## src/rtl/rf_port_seq.sv

```systemverilog
`timescale 1ns / 1ps
// -----------------------------------------------------------------------------
// rf_port_seq
//
// Shares a single register-file port between an operand-fetch requester and a
// writeback source. Writebacks win arbitration in IDLE, but only for
// STARVE_LIMIT consecutive cycles while a request is waiting. An accepted
// request reads rs1 (RD1), optionally rs2 (RD2), then presents the operand
// pair in HOLD until the consumer takes it. Writebacks flow freely in HOLD.
//
// Ports
//   clk, rst                       clock, synchronous active-high reset
//   req_valid/req_ready            operand-fetch request handshake
//   req_rs1, req_rs2, req_use2     source ids; use2=0 returns op_b=0
//   op_valid/op_ready, op_a, op_b  operand-pair handshake and data
//   wb_valid/wb_ready              writeback handshake
//   wb_id, wb_value                writeback target and data
//   rf_id, rf_write, rf_value      register-file port id / write strobe / data
//   rf_read                        register-file read strobe
//   rf_out                         asynchronous register-file read data
// -----------------------------------------------------------------------------
module rf_port_seq #(
    parameter int REG_ID_LEN   = 4,
    parameter int REG_SIZE     = 64,
    parameter int STARVE_LIMIT = 4
) (
    input  logic                  clk,
    input  logic                  rst,
    input  logic                  req_valid,
    output logic                  req_ready,
    input  logic [REG_ID_LEN-1:0] req_rs1,
    input  logic [REG_ID_LEN-1:0] req_rs2,
    input  logic                  req_use2,
    output logic                  op_valid,
    input  logic                  op_ready,
    output logic [REG_SIZE-1:0]   op_a,
    output logic [REG_SIZE-1:0]   op_b,
    input  logic                  wb_valid,
    output logic                  wb_ready,
    input  logic [REG_ID_LEN-1:0] wb_id,
    input  logic [REG_SIZE-1:0]   wb_value,
    output logic [REG_ID_LEN-1:0] rf_id,
    output logic                  rf_write,
    output logic [REG_SIZE-1:0]   rf_value,
    output logic                  rf_read,
    input  logic [REG_SIZE-1:0]   rf_out
);

    // Counter wide enough to hold STARVE_LIMIT itself (it saturates there).
    localparam int               CNT_W = $clog2(STARVE_LIMIT + 1);
    localparam logic [CNT_W-1:0] LIMIT = CNT_W'(STARVE_LIMIT);

    typedef enum logic [1:0] {
        IDLE,
        RD1,
        RD2,
        HOLD
    } state_t;

    state_t                state, state_nx;
    logic [REG_ID_LEN-1:0] rs1_q, rs2_q;
    logic                  use2_q;
    logic [CNT_W-1:0]      starve_cnt, starve_nx;
    logic                  req_acc;
    logic                  wb_acc;

    // Next-state, arbitration and register-file port drive.
    always_comb begin
        // NOTE: every signal written here gets a default first, so no path
        // through the case statement can leave one unassigned and infer a latch.
        state_nx  = state;
        starve_nx = starve_cnt;
        req_ready = 1'b0;
        wb_ready  = 1'b0;
        rf_read   = 1'b0;
        rf_write  = 1'b0;
        rf_id     = '0;
        rf_value  = '0;

        case (state)
            IDLE: begin
                if (wb_valid && starve_cnt < LIMIT) begin
                    // Writeback wins; count it against a waiting request.
                    // The < LIMIT guard makes the counter saturate.
                    wb_ready = 1'b1;
                    if (req_valid) starve_nx = starve_cnt + CNT_W'(1);
                end else begin
                    req_ready = 1'b1;
                    wb_ready  = !req_valid;
                end
                if (!req_valid) starve_nx = '0;
            end
            RD1: begin
                rf_read  = 1'b1;
                rf_id    = rs1_q;
                state_nx = use2_q ? RD2 : HOLD;
            end
            RD2: begin
                rf_read  = 1'b1;
                rf_id    = rs2_q;
                state_nx = HOLD;
            end
            HOLD: begin
                wb_ready = wb_valid;
                if (op_ready) state_nx = IDLE;
            end
            default: state_nx = IDLE;
        endcase

        // Handshakes are suppressed while reset is held.
        if (rst) begin
            req_ready = 1'b0;
            wb_ready  = 1'b0;
            rf_read   = 1'b0;
        end

        req_acc = req_valid && req_ready;
        wb_acc  = wb_valid && wb_ready;

        if (req_acc) begin
            state_nx  = RD1;
            starve_nx = '0;
        end

        // Writes only happen in IDLE/HOLD, so they never collide with a read.
        if (wb_acc) begin
            rf_write = 1'b1;
            rf_id    = wb_id;
            rf_value = wb_value;
        end
    end

    assign op_valid = (state == HOLD) && !rst;

    always_ff @(posedge clk) begin
        // NOTE: sequential state uses non-blocking assignments so every
        // register samples the pre-edge values, independent of statement order.
        if (rst) begin
            // NOTE: only control and operand registers are reset; the register
            // file itself lives outside this block and keeps its contents.
            state      <= IDLE;
            rs1_q      <= '0;
            rs2_q      <= '0;
            use2_q     <= 1'b0;
            starve_cnt <= '0;
            op_a       <= '0;
            op_b       <= '0;
        end else begin
            state      <= state_nx;
            starve_cnt <= starve_nx;
            if (req_acc) begin
                rs1_q  <= req_rs1;
                rs2_q  <= req_rs2;
                use2_q <= req_use2;
            end
            // Operands are captured only during the read states, so a HOLD
            // writeback to rs1/rs2 leaves the presented pair untouched.
            if (state == RD1) begin
                op_a <= rf_out;
                if (!use2_q) op_b <= '0;
            end
            if (state == RD2) op_b <= rf_out;
        end
    end

endmodule

```

## config.mk

```make
export PLATFORM = asap7
export DESIGN_NAME = rf_port_seq
export DESIGN_NICKNAME = d
export VERILOG_FILES = /design/src/rtl/rf_port_seq.sv
export SDC_FILE = /design/constraint.sdc
export NUM_CORES = 1
export LEC_CHECK = 0
export BUFFER_PORTS_ARGS = -buffer_cell BUFx4_ASAP7_75t_R
export CORE_ASPECT_RATIO = 0.5
export CORE_MARGIN = 0.75
export CORE_UTILIZATION = 35
export CORNER = WC
export DETAILED_ROUTE_END_ITERATION = 16
export HOLD_SLACK_MARGIN = 5.0
export SYNTH_ARGS = -nofsm -noshare
export SYNTH_HDL_FRONTEND = slang
export SYNTH_SLANG_ARGS = --single-unit
```

## constraint.sdc

```tcl
# times in ps, capacitances in fF
create_clock -name clk -period 1480 [get_ports clk]
set_clock_uncertainty 20 [all_clocks]
set_input_delay 444 -clock clk [delete_from_list [all_inputs] [get_ports clk]]
set_output_delay 444 -clock clk [all_outputs]
set_load 3 [all_outputs]
```

==> results.txt, run 1 <==
outcome -> finished clean
CP endpoint kind -> output port
Total Routing Usage GR -> 9.771%
post_cts resized -> 0
Yosys reg bits -> 142
Sink Count -> 142
total congestion overflow -> 0
min cycle time layout -> 1301 ps
CTS Buf Count -> 17
Post-DP HPWL -> 2.064 mm
vias in the first global route -> 7905
worst slack, placed -> 189.1 ps
crit path kind -> in -> out
Max Cap Viol -> 0
design area -> 137.7 um2
Crit path required time -> 1016 ps
Die Span X -> 25.68 um
Final Hold Fails -> 0
Routed Antenna Nets -> 0
dpl cell area -> 130.6 um2
via count of the routed design -> 8205
Netlist cell types -> 25
# hold bufs at CTS -> 0
wire length of the first global-routing pass -> 4.220 mm
Post-Route WL -> 2.804 mm
Slew headroom -> 17.99%
Clock transition at path regs -> 18 ps
Placer Congestion -> 0.6084
largest net degree at the start of global routing -> 70
Post-Synthesis Cells -> 864
syn avg cell area -> 0.1184 um2
DR pass1 iterations -> 3
Ports -> 347
# DRC -> 0
nets -> 1250
ant diodes -> 0
final slew viol count -> 0
CTS tree -> built
FP Rows -> 44
overall power -> 0.3570 mW
share of cells above drive strength 1 -> 46.86%
fillcell total -> 1486
RSZ-0062 raised after global routing -> no
WL/cell -> 2.329 um
Port Buf Inserts -> 346
setup TNS -> 0 ps
H-Tree Depth -> 4
CTS root buf -> BUFx8
area delta synth->final -> 34.60%
Layout Cells excl Fill -> 1204
Placed Cells -> 1173
Clk Latency, worst-skew pair -> 112 ps
Power Density -> 2593 mW/mm2
Worst Max-Slew Pin Slew -> 262.4 ps
Seq/Total Area, Yosys -> 40.48%
Post-Synthesis Cell Area -> 102.3 um2
Tcrit/Tclk final -> 87.91%
Ys Warns -> 1
Setup-failing EPs final -> 0
Vias/cell -> 6.815
Fmax -> 768.6 MHz
leakage -> 2246 nW
Worst VDD drop -> 0.9345 mV
core region area -> 286.8 um2
clock buffer depth -> 2
hold crit path type -> reg -> reg
initial core utilization -> 35.67%
startpoint types -> primary input
area of the die -> 348.9 um2
Critical Path AT -> 837 ps
CP max FO -> 69
Final WS setup -> 179.0 ps
drt initial violations -> 252
Synth Net Count -> 1010
Die H -> 13.59 um
postcts setup bufs -> 0
## kinds of logic after synthesis
family,count (synthesis),synth area share (%)
simple gates,222,19.70
flops,142,40.48
buf+inv,279,16.49
compound gates,221,23.32
## final timing paths
path | startpoint | depth (start not counted) | slack (ps) | to
worst max register to register | state[1]$_SDFFE_PP0P_ | 5 | 823 | op_b[24]$_SDFFE_PP0P_
worst min-delay path | use2_q$_SDFFE_PP0P_ | 2 | 73 | use2_q$_SDFFE_PP0P_
worst max-delay path | rst | 6 | 179 | rf_value[10]
worst min register to register | use2_q$_SDFFE_PP0P_ | 2 | 73 | use2_q$_SDFFE_PP0P_
## synthesized netlist by cell type
master / n / area share, %
OR3x1: 75 / 6.4
OA211x2: 66 / 7.5
BUFx6f: 3 / 0.43
BUFx12f: 1 / 0.26
BUFx3: 14 / 1.2
NAND2x1: 71 / 6.1
AND3x1: 2 / 0.17
OAI21x1: 10 / 1.1
AOI211x1: 1 / 0.17
BUFx4f: 2 / 0.23
OAI22x1: 4 / 0.57
AND4x1: 3 / 0.30
DFFHQNx1: 142 / 40
NOR2x1: 2 / 0.17
AO21x1: 71 / 6.1
INVx2: 1 / 0.057
OR4x1: 2 / 0.20
AOI21x1: 67 / 7.6
NAND3x1: 1 / 0.16
AND2x4: 10 / 1.4
BUFx5: 1 / 0.11
INVx1: 144 / 6.2
BUFx2: 113 / 8.1
OA21x2: 2 / 0.20
AND2x2: 56 / 4.8
## cell type report
class	count	area [um2]	share of cell area, %
multi-input cells	443	44.00	31.96
flip-flops and latches	142	41.44	30.10
repair buffers	355	36.22	26.31
clock buffers	28	6.823	4.957
inverters	145	6.401	4.649
well taps	88	2.566	1.864
clock inverters	3	0.2187	0.1589
## report_power, final
part	total [mW]	switching (mW)	internal [mW]
Combinational	0.122	0.0604	0.0602
Sequential	0.121	0.00663	0.114
Clock	0.114	0.0387	0.0752
Total	0.357	0.106	0.249
## per-stage QoR
step	hold slack (ps)	util [%]
6_report	73.01	48.01
3_5_place_dp	73.21	45.55
4_1_cts	73.81	48.01
3_3_place_gp	73.04	45.55
2_1_floorplan	69.52	-
5_1_grt	78.24	48.01
## worst max-delay path: stages
cell and delay [ps]:
BUFx5 49, INVx3 64, OA211x2 84, BUFx6f 49, AND2x2 60, BUFx4 45
## cells in the final DEF, fill, tap and decap left out, types with 3 or more instances in the layout
| cell | instances |
|---|---|
| AND2x2 | 56 |
| AND2x4 | 10 |
| AND4x1 | 3 |
| AO21x1 | 71 |
| AOI21x1 | 67 |
| BUFx16f | 16 |
| BUFx2 | 7 |
| BUFx3 | 3 |
| BUFx4 | 345 |
| BUFx4f | 5 |
| DFFHQNx1 | 141 |
| INVx1 | 143 |
| INVx3 | 5 |
| NAND2x1 | 71 |
| OA211x2 | 66 |
| OAI21x1 | 10 |
| OAI22x1 | 4 |
| OR3x1 | 75 |
## layer usage
metal / wire (um) / global-route usage (%) / vias to the layer above / share of wire, %
M1: - / - / 3183 / -
M2: 1036 / 19.88 / 4215 / 37
M3: 1291 / 19.00 / 537 / 46
M4: 259 / 4.088 / 270 / 9.2
M5: 217 / 4.870 / 0 / 7.7
M6: 0 / 0 / 0 / 0
M7: 0 / 0 / - / 0
## state kept, by name, summed over array words and instances, names as in the netlist
signal and flops:
op_a 64, op_b 64, rs1_q 4, rs2_q 4
starve_cnt 3, state 2, use2_q 1
Note: power is estimated with default switching activity, not from simulation.
==> run 2, diff against run 1 <==
--- a/config.mk
+++ b/config.mk
@@ -5,11 +5,13 @@
 export SDC_FILE = /design/constraint.sdc
 export NUM_CORES = 1
 export LEC_CHECK = 0
+export ABC_AREA = 1
 export BUFFER_PORTS_ARGS = -buffer_cell BUFx4_ASAP7_75t_R
 export CORE_ASPECT_RATIO = 0.5
 export CORE_MARGIN = 0.75
 export CORE_UTILIZATION = 35
 export CORNER = WC
+export CTS_CLUSTER_SIZE = 10
 export DETAILED_ROUTE_END_ITERATION = 16
 export HOLD_SLACK_MARGIN = 5.0
 export SYNTH_ARGS = -nofsm -noshare
==> run 2 against run 1 <==
Against the previous run:
- worst hold slack got worse by 16 ps
- core utilization is 2.2 points higher
- global-route usage increased by 0.33 points
- die area grew 0.11%
- area after synthesis rose by 0.13%
- clock power increased by 9.6%
- setup slack worse by 21 ps
- critical path depth rose by 2
- register-to-register slack got worse by 110 ps
- flip-flop and latch count did not move
- sequential power is essentially flat
==> results.txt, run 2 <==
outcome -> finished clean
cell mode on critical path -> BUFx4
Post-Synthesis Cell Area -> 102.4 um2 (+0.13%)
FF-to-FF path depth -> 6 (+1)
wire length of the first global-routing pass -> 4.287 mm (+1.6%)
Slew headroom -> 16.92% (-1.1 points)
Synth Net Count -> 941 (-6.8%)
Port Buf Inserts -> 346 (unchanged)
commonest non-fill, non-tap cell in the layout -> BUFx4
Power Density -> 2629 mW/mm2 (+1.4%)
area delta synth->final -> 40.49%
area of the die -> 349.3 um2 (+0.11%)
count leader, synth -> INVx1
Hold Path Origin -> rs1_q[0]$_SDFFE_PP0P_
CTS root buf -> BUFx8
vias in the first global route -> 7679 (-2.9%)
Netlist cell types -> 25 (unchanged)
Seq/Total Area, Yosys -> 40.43% (-0.052 points)
Yosys reg bits -> 142 (unchanged)
Die Span X -> 25.69 um (about the same)
fillcell total -> 1498 (+0.81%)
postcts setup bufs -> 0 (unchanged)
final core occ -> 50.17% (+2.2 points)
flop-to-flop setup slack -> 713 ps (-110 ps)
CP max FO -> 22 (-68%)
post_cts resized -> 0 (unchanged)
FP Rows -> 44 (unchanged)
Worst VDD drop -> 0.9398 mV (+0.56%)
core region area -> 286.8 um2 (unchanged)
Logic pwr share -> 35.1% (+0.8 points)
most frequent cells in the layout -> BUFx4 (346), INVx1 (154), DFFHQNx1 (142)
post-synth top area share -> 40.43% (-0.052 points)
largest net degree at the start of global routing -> 67 (-4.3%)
Final Hold Fails -> 0 (unchanged)
Ys Warns -> 1 (unchanged)
CP startpoint -> wb_valid
# DRC -> 0 (unchanged)
Clk Latency, worst-skew pair -> 111 ps (about the same)
crit path kind -> in -> out
Die H -> 13.60 um (about the same)
Worst path depth -> 8 (+2)
main combinational cell family by area after synthesis -> compound AO/OA/AOI/OAI gates
nets -> 1257 (+0.56%)
DR pass1 iterations -> 3 (unchanged)
CTS tree -> built
Switching Share -> 29.59% (about the same)
ant diodes -> 0 (unchanged)
Total Routing Usage GR -> 10.10% (+0.33 points)
Post-Synthesis Cells -> 795 (-8.0%)
Worst setup endpoint -> rf_value[63]
biggest regs -> op_a: 64 flops, op_b: 64 flops
Fmax -> 756.7 MHz (-1.6%)
adder-cell share of the synthesized area -> 0% (unchanged)
Synth area leader -> DFFHQNx1
R2R Path Start -> state[1]$_SDFFE_PP0P_
Internal -> 0.2639 mW (+6.0%)
WL/cell -> 2.353 um (+1.0%)
RSZ-0062 raised after global routing -> no
final slew viol count -> 0 (unchanged)
Clock transition at path regs -> 18 ps (about the same)
initial core utilization -> 35.71% (+0.046 points)
Buf/Inv on CP -> 3 (-1)
min cycle time layout -> 1322 ps (+20.60 ps)
CP top delay family -> buffers and inverters
crit-path cells -> BUFx4, NAND2x1, AOI21x1, OAI21x1, NOR2x2, BUFx3, AND2x2, BUFx4
share of cells above drive strength 1 -> 53.16% (+6.3 points)
CTS Buf Count -> 17 (unchanged)
Critical Path AT -> 858 ps (+21 ps)
Post-DP HPWL -> 2.152 mm (+4.3%)
FF-to-FF End -> op_a[27]$_SDFFE_PP0P_
Clk pwr share -> 33.0% (+1.0 points)
hold crit path type -> reg -> reg
Max Cap Viol -> 0 (unchanged)
setup TNS -> 0 ps (unchanged)
Crit path required time -> 1016 ps (about the same)
# hold bufs at CTS -> 0 (unchanged)
Sink Count -> 142 (unchanged)
syn avg cell area -> 0.1288 um2 (+8.8%)
startpoint types -> primary input
CP endpoint kind -> output port
Worst Max-Slew Pin Slew -> 265.8 ps (+3.400 ps)
clock buffer depth -> 2 (unchanged)
drt initial violations -> 128 (-49%)
Compound-Gate Fraction of Synth Area -> 31.08% (+7.8 points)
CP peak stage delay -> 99 ps (+15 ps)
Placer Congestion -> 0.5752 (-5.5%)
main flop type after synthesis -> DFFHQNx1
fraction of registers with async set/reset -> 0% (unchanged)
Routed Antenna Nets -> 0 (unchanged)
H-Tree Depth -> 4 (unchanged)
Tcrit/Tclk final -> 89.30% (+1.4 points)
leakage -> 2435 nW (+8.4%)
Post-Route WL -> 2.849 mm (+1.6%)
Ports -> 347 (unchanged)
total congestion overflow -> 0 (unchanged)
Vias/cell -> 6.609 (-3.0%)
Synth top cells by count -> INVx1 (156), DFFHQNx1 (142), OA21x2 (129)
Setup-failing EPs final -> 0 (unchanged)
via count of the routed design -> 8003 (-2.5%)
Sequential Power Share -> 31.9% (-1.9 points)
Net Switching -> 0.1119 mW (+5.9%)
post-synthesis simple-gate area fraction -> 15.80% (-3.9 points)
Worst path slowest cell -> BUFx3
XOR/XNOR share of the synthesized area -> 0.1566% (+0.16 points)
top cells by area, synth -> DFFHQNx1 (40%), OA21x2 (13%), OAI21x1 (8.1%)
[run 2: cell count changes in the layout (fill, tap and decap cells not counted), sizes merged, moves of 4 or more]
cell,delta
OR3,-75
OR2,+4
AO21,-70
INV,+10
NOR2,+4
OA21,+127
AOI22,+4
OAI21,+61
BUF,+6
OA211,-66
OAI22,+5
[run 2: cell type report]
class | instances | area, um2 | area share [%]
flip-flops and latches | 142 | 41.41 | 28.78
well taps | 88 | 2.566 | 1.784
multi-input cells | 434 | 48.17 | 33.48
repair buffers | 358 | 36.93 | 25.67
inverters | 158 | 6.998 | 4.864
clock buffers | 31 | 7.800 | 5.422
[run 2: logic make-up after synthesis]
family                    after synthesis
xor gates and xnor gates                1
AOI/OAI and AO/OA                     285
buffers and inverters                 219
DFF                                   142
and+or+nand+nor                       148
[run 2: worst min-delay path by stage]
stage | endpoint | slack (ps) | cells past startpoint
4_1_cts | rs2_q[0]$_SDFFE_PP0P_ | 58 | 1
3_5_place_dp | rs1_q[1]$_SDFFE_PP0P_ | 57 | 1
6_report | rs1_q[0]$_SDFFE_PP0P_ | 57 | 1
3_3_place_gp | rs2_q[2]$_SDFFE_PP0P_ | 57 | 1
2_1_floorplan | rs1_q[0]$_SDFFE_PP0P_ | 55 | 1
5_1_grt | rs2_q[0]$_SDFFE_PP0P_ | 60 | 1
[run 2: metrics by stage]
stage          instances  instance area (um2)  power, mW  hold WS [ps]  worst slack [ps]
4_1_cts             1209                143.2     0.3801         57.64             158.7
6_report            1211                143.9     0.3782         56.74             158.4
3_5_place_dp        1178                135.4     0.2560         57.19             158.0
3_3_place_gp        1178                135.4     0.2557         57.29             168.2
5_1_grt             1211                143.9     0.3905         60.37             139.1
2_1_floorplan        795                102.4     0.2135         55.11             329.7
[run 2: metal layers]
layer  wire (um)  GRT usage, %
M2           966         19.45
M3          1388         20.59
M4           271         5.056
M5           222         4.205
M6             0             0
M7             0             0
[run 2: power groups by stage]
| stage | clock, mW | sequential [mW] | combinational, mW |
|---|---|---|---|
| 2_1_floorplan | 0 | 0.123 | 0.0905 |
| 3_3_place_gp | 0 | 0.123 | 0.132 |
| 3_5_place_dp | 0 | 0.123 | 0.133 |
| 4_1_cts | 0.126 | 0.121 | 0.133 |
| 5_1_grt | 0.130 | 0.121 | 0.139 |
| 6_report | 0.125 | 0.121 | 0.133 |
==> run 3, diff against run 2 <==
--- a/config.mk
+++ b/config.mk
@@ -7,7 +7,7 @@
 export LEC_CHECK = 0
 export ABC_AREA = 1
 export BUFFER_PORTS_ARGS = -buffer_cell BUFx4_ASAP7_75t_R
-export CORE_ASPECT_RATIO = 0.5
+export CORE_ASPECT_RATIO = 0.8
 export CORE_MARGIN = 0.75
 export CORE_UTILIZATION = 35
 export CORNER = WC
==> run 3 against run 2 <==
Against the previous run:
- sequential share of layout area increased by 0.35 points
- wire length decreased by 6.0%
- non-clock buffer count decreased by 1
- via count decreased by 2.1%
- core utilization decreased by 0.98 points
- design area decreased by 1.2%
- clock-buffer cell count decreased by 6
- setup slack improved by 6.0 ps
- sequential power about the same
- worst hold slack improved by 0.67 ps
- flip-flop and latch count unchanged
- register-to-register slack improved by 44 ps
- critical path type unchanged
- critical endpoint is now rf_value[2]
- largest cell class unchanged
- largest power group unchanged
==> results.txt, run 3 (synthesis gave the netlist of run 2 again) <==
drt initial violations -> 78 (-39%)
Worst Max-Slew Pin Slew -> 244.0 ps (-21.87 ps)
CP top delay family -> buffers and inverters
CP startpoint -> wb_valid
leakage -> 2366 nW (-2.8%)
FF-to-FF path depth -> 6 (unchanged)
Clk Latency, worst-skew pair -> 124 ps (+13 ps)
CTS Buf Count -> 17 (unchanged)
post_cts resized -> 0 (unchanged)
CP endpoint kind -> output port
crit-path cells -> BUFx4, NAND2x1, AOI21x1, OAI21x1, NOR2x2, BUFx6f, AND2x2, BUFx4
Max Cap Viol -> 0 (unchanged)
Die H -> 16.80 um (+24%)
# hold bufs at CTS -> 0 (unchanged)
Worst VDD drop -> 0.8180 mV (-13%)
Post-DP HPWL -> 1.990 mm (-7.5%)
grt M2 use -> 22.55% (+3.1 points)
Critical Path AT -> 852 ps (-6 ps)
setup TNS -> 0 ps (unchanged)
most frequent cells in the layout -> BUFx4 (347), INVx1 (154), DFFHQNx1 (142)
Vias/cell -> 6.355 (-3.8%)
hold crit path type -> reg -> reg
Final Hold Fails -> 0 (unchanged)
via count of the routed design -> 7836 (-2.1%)
area of the die -> 346.5 um2 (-0.80%)
min cycle time layout -> 1316 ps (-5.973 ps)
FP Rows -> 56 (+27%)
DR pass1 iterations -> 3 (unchanged)
startpoint types -> primary input
share of cells above drive strength 1 -> 53.08% (-0.084 points)
final slew viol count -> 0 (unchanged)
Die Span X -> 20.62 um (-20%)
wire length on M3 -> 1.057 mm (-24%)
crit path kind -> in -> out
CTS root buf -> BUFx4
Ports -> 347 (unchanged)
Clock transition at path regs -> 22 ps (+4 ps)
# DRC -> 0 (unchanged)
H-Tree Depth -> 4 (unchanged)
M4 GRT Util -> 4.955% (-0.10 points)
R2R Path Start -> state[1]$_SDFFE_PP0P_
Worst path slowest cell -> NOR2x2
Sink Count -> 142 (unchanged)
outcome -> finished clean
Slew headroom -> 23.76% (+6.8 points)
FF-to-FF End -> op_a[10]$_SDFFE_PP0P_
Fmax -> 760.1 MHz (+0.45%)
Multi-input gate area -> 48.17 um2 (unchanged)
Buf/Inv on CP -> 3 (unchanged)
postcts setup bufs -> 0 (unchanged)
flop-to-flop setup slack -> 757 ps (+44 ps)
ant diodes -> 0 (unchanged)
fillcell total -> 1504 (+0.40%)
Worst path depth -> 8 (unchanged)
CTS tree -> built
total congestion overflow -> 0 (unchanged)
wire length on M2 -> 1.125 mm (+16%)
Crit path required time -> 1016 ps (about the same)
wire length of the first global-routing pass -> 4.071 mm (-5.0%)
M3 Resource Use GR -> 14.99% (-5.6 points)
largest net degree at the start of global routing -> 67 (unchanged)
cell mode on critical path -> BUFx4
nets -> 1256 (-0.080%)
WL M4 -> 292 um (+7.7%)
biggest regs -> op_a: 64 flops, op_b: 64 flops
Port Buf Inserts -> 346 (unchanged)
clock buffer depth -> 2 (unchanged)
sequential cell area -> 41.41 um2 (unchanged)
grt peak-use layer -> M2
Placer Congestion -> 0.6046 (+5.1%)
RSZ-0062 raised after global routing -> no
CP peak stage delay -> 85 ps (-15 ps)
overall power -> 0.3494 mW (-7.6%)
initial core utilization -> 35.43% (-0.28 points)
core region area -> 289.0 um2 (+0.79%)
Tcrit/Tclk final -> 88.89% (-0.40 points)
Post-Route WL -> 2.677 mm (-6.0%)
Setup-failing EPs final -> 0 (unchanged)
WHS -> 57.41 ps (+0.6684 ps)
Total Routing Usage GR -> 9.409% (-0.69 points)
commonest non-fill, non-tap cell in the layout -> BUFx4
Power Density -> 2458 mW/mm2 (-6.5%)
area delta synth->final -> 38.82%
CP max FO -> 30 (+36%)
vias in the first global route -> 7313 (-4.8%)
Routed Antenna Nets -> 0 (unchanged)
WL/cell -> 2.171 um (-7.7%)
Worst setup endpoint -> rf_value[2]
[run 3: worst min path at each step]
stage | endpoint | from | cells after the start | slack, ps
global placement | rs1_q[3]$_SDFFE_PP0P_ | rs1_q[3]$_SDFFE_PP0P_ | 1 | 57
finish | rs1_q[0]$_SDFFE_PP0P_ | rs1_q[0]$_SDFFE_PP0P_ | 1 | 57
CTS | rs1_q[1]$_SDFFE_PP0P_ | rs1_q[1]$_SDFFE_PP0P_ | 1 | 58
global route | rs2_q[0]$_SDFFE_PP0P_ | rs2_q[0]$_SDFFE_PP0P_ | 1 | 60
detailed placement | rs2_q[3]$_SDFFE_PP0P_ | rs2_q[3]$_SDFFE_PP0P_ | 1 | 57
floorplan | rs1_q[0]$_SDFFE_PP0P_ | rs1_q[0]$_SDFFE_PP0P_ | 1 | 55
[run 3: per-layer routing]
metal / vias to the layer above / part of all wire, %
M1: 3109 / -
M7: - / 0
M5: 0 / 7.6
M4: 261 / 11
M2: 3964 / 42
M3: 502 / 39
M6: 0 / 0
[run 3: layout make-up]
type | instances | share of cell area, %
clock inverters | 5 | 0.2769
flip-flops and latches | 142 | 29.13
multi-input cells | 434 | 33.88
clock buffers | 25 | 3.887
inverters | 158 | 4.923
repair buffers | 357 | 25.61
well taps | 112 | 2.297
[run 3: metrics by stage]
step | setup WS, ps | instance area, um2 | util, % | std cells
after floorplan | 329.7 | 102.4 | - | 795
after global placement | 173.2 | 136.3 | 47.14 | 1203
after detailed placement | 166.8 | 136.3 | 47.14 | 1203
after CTS | 166.1 | 142.2 | 49.19 | 1233
after global routing | 144.0 | 142.2 | 49.19 | 1233
final | 164.4 | 142.2 | 49.19 | 1233
[run 3: power by group]
part           leakage [nW]  total, mW  switching, mW  internal [mW]
logic                  1870      0.131         0.0685         0.0607
clock network           122     0.0983         0.0354         0.0628
registers               375      0.120        0.00443          0.115
total                  2370      0.349          0.108          0.239
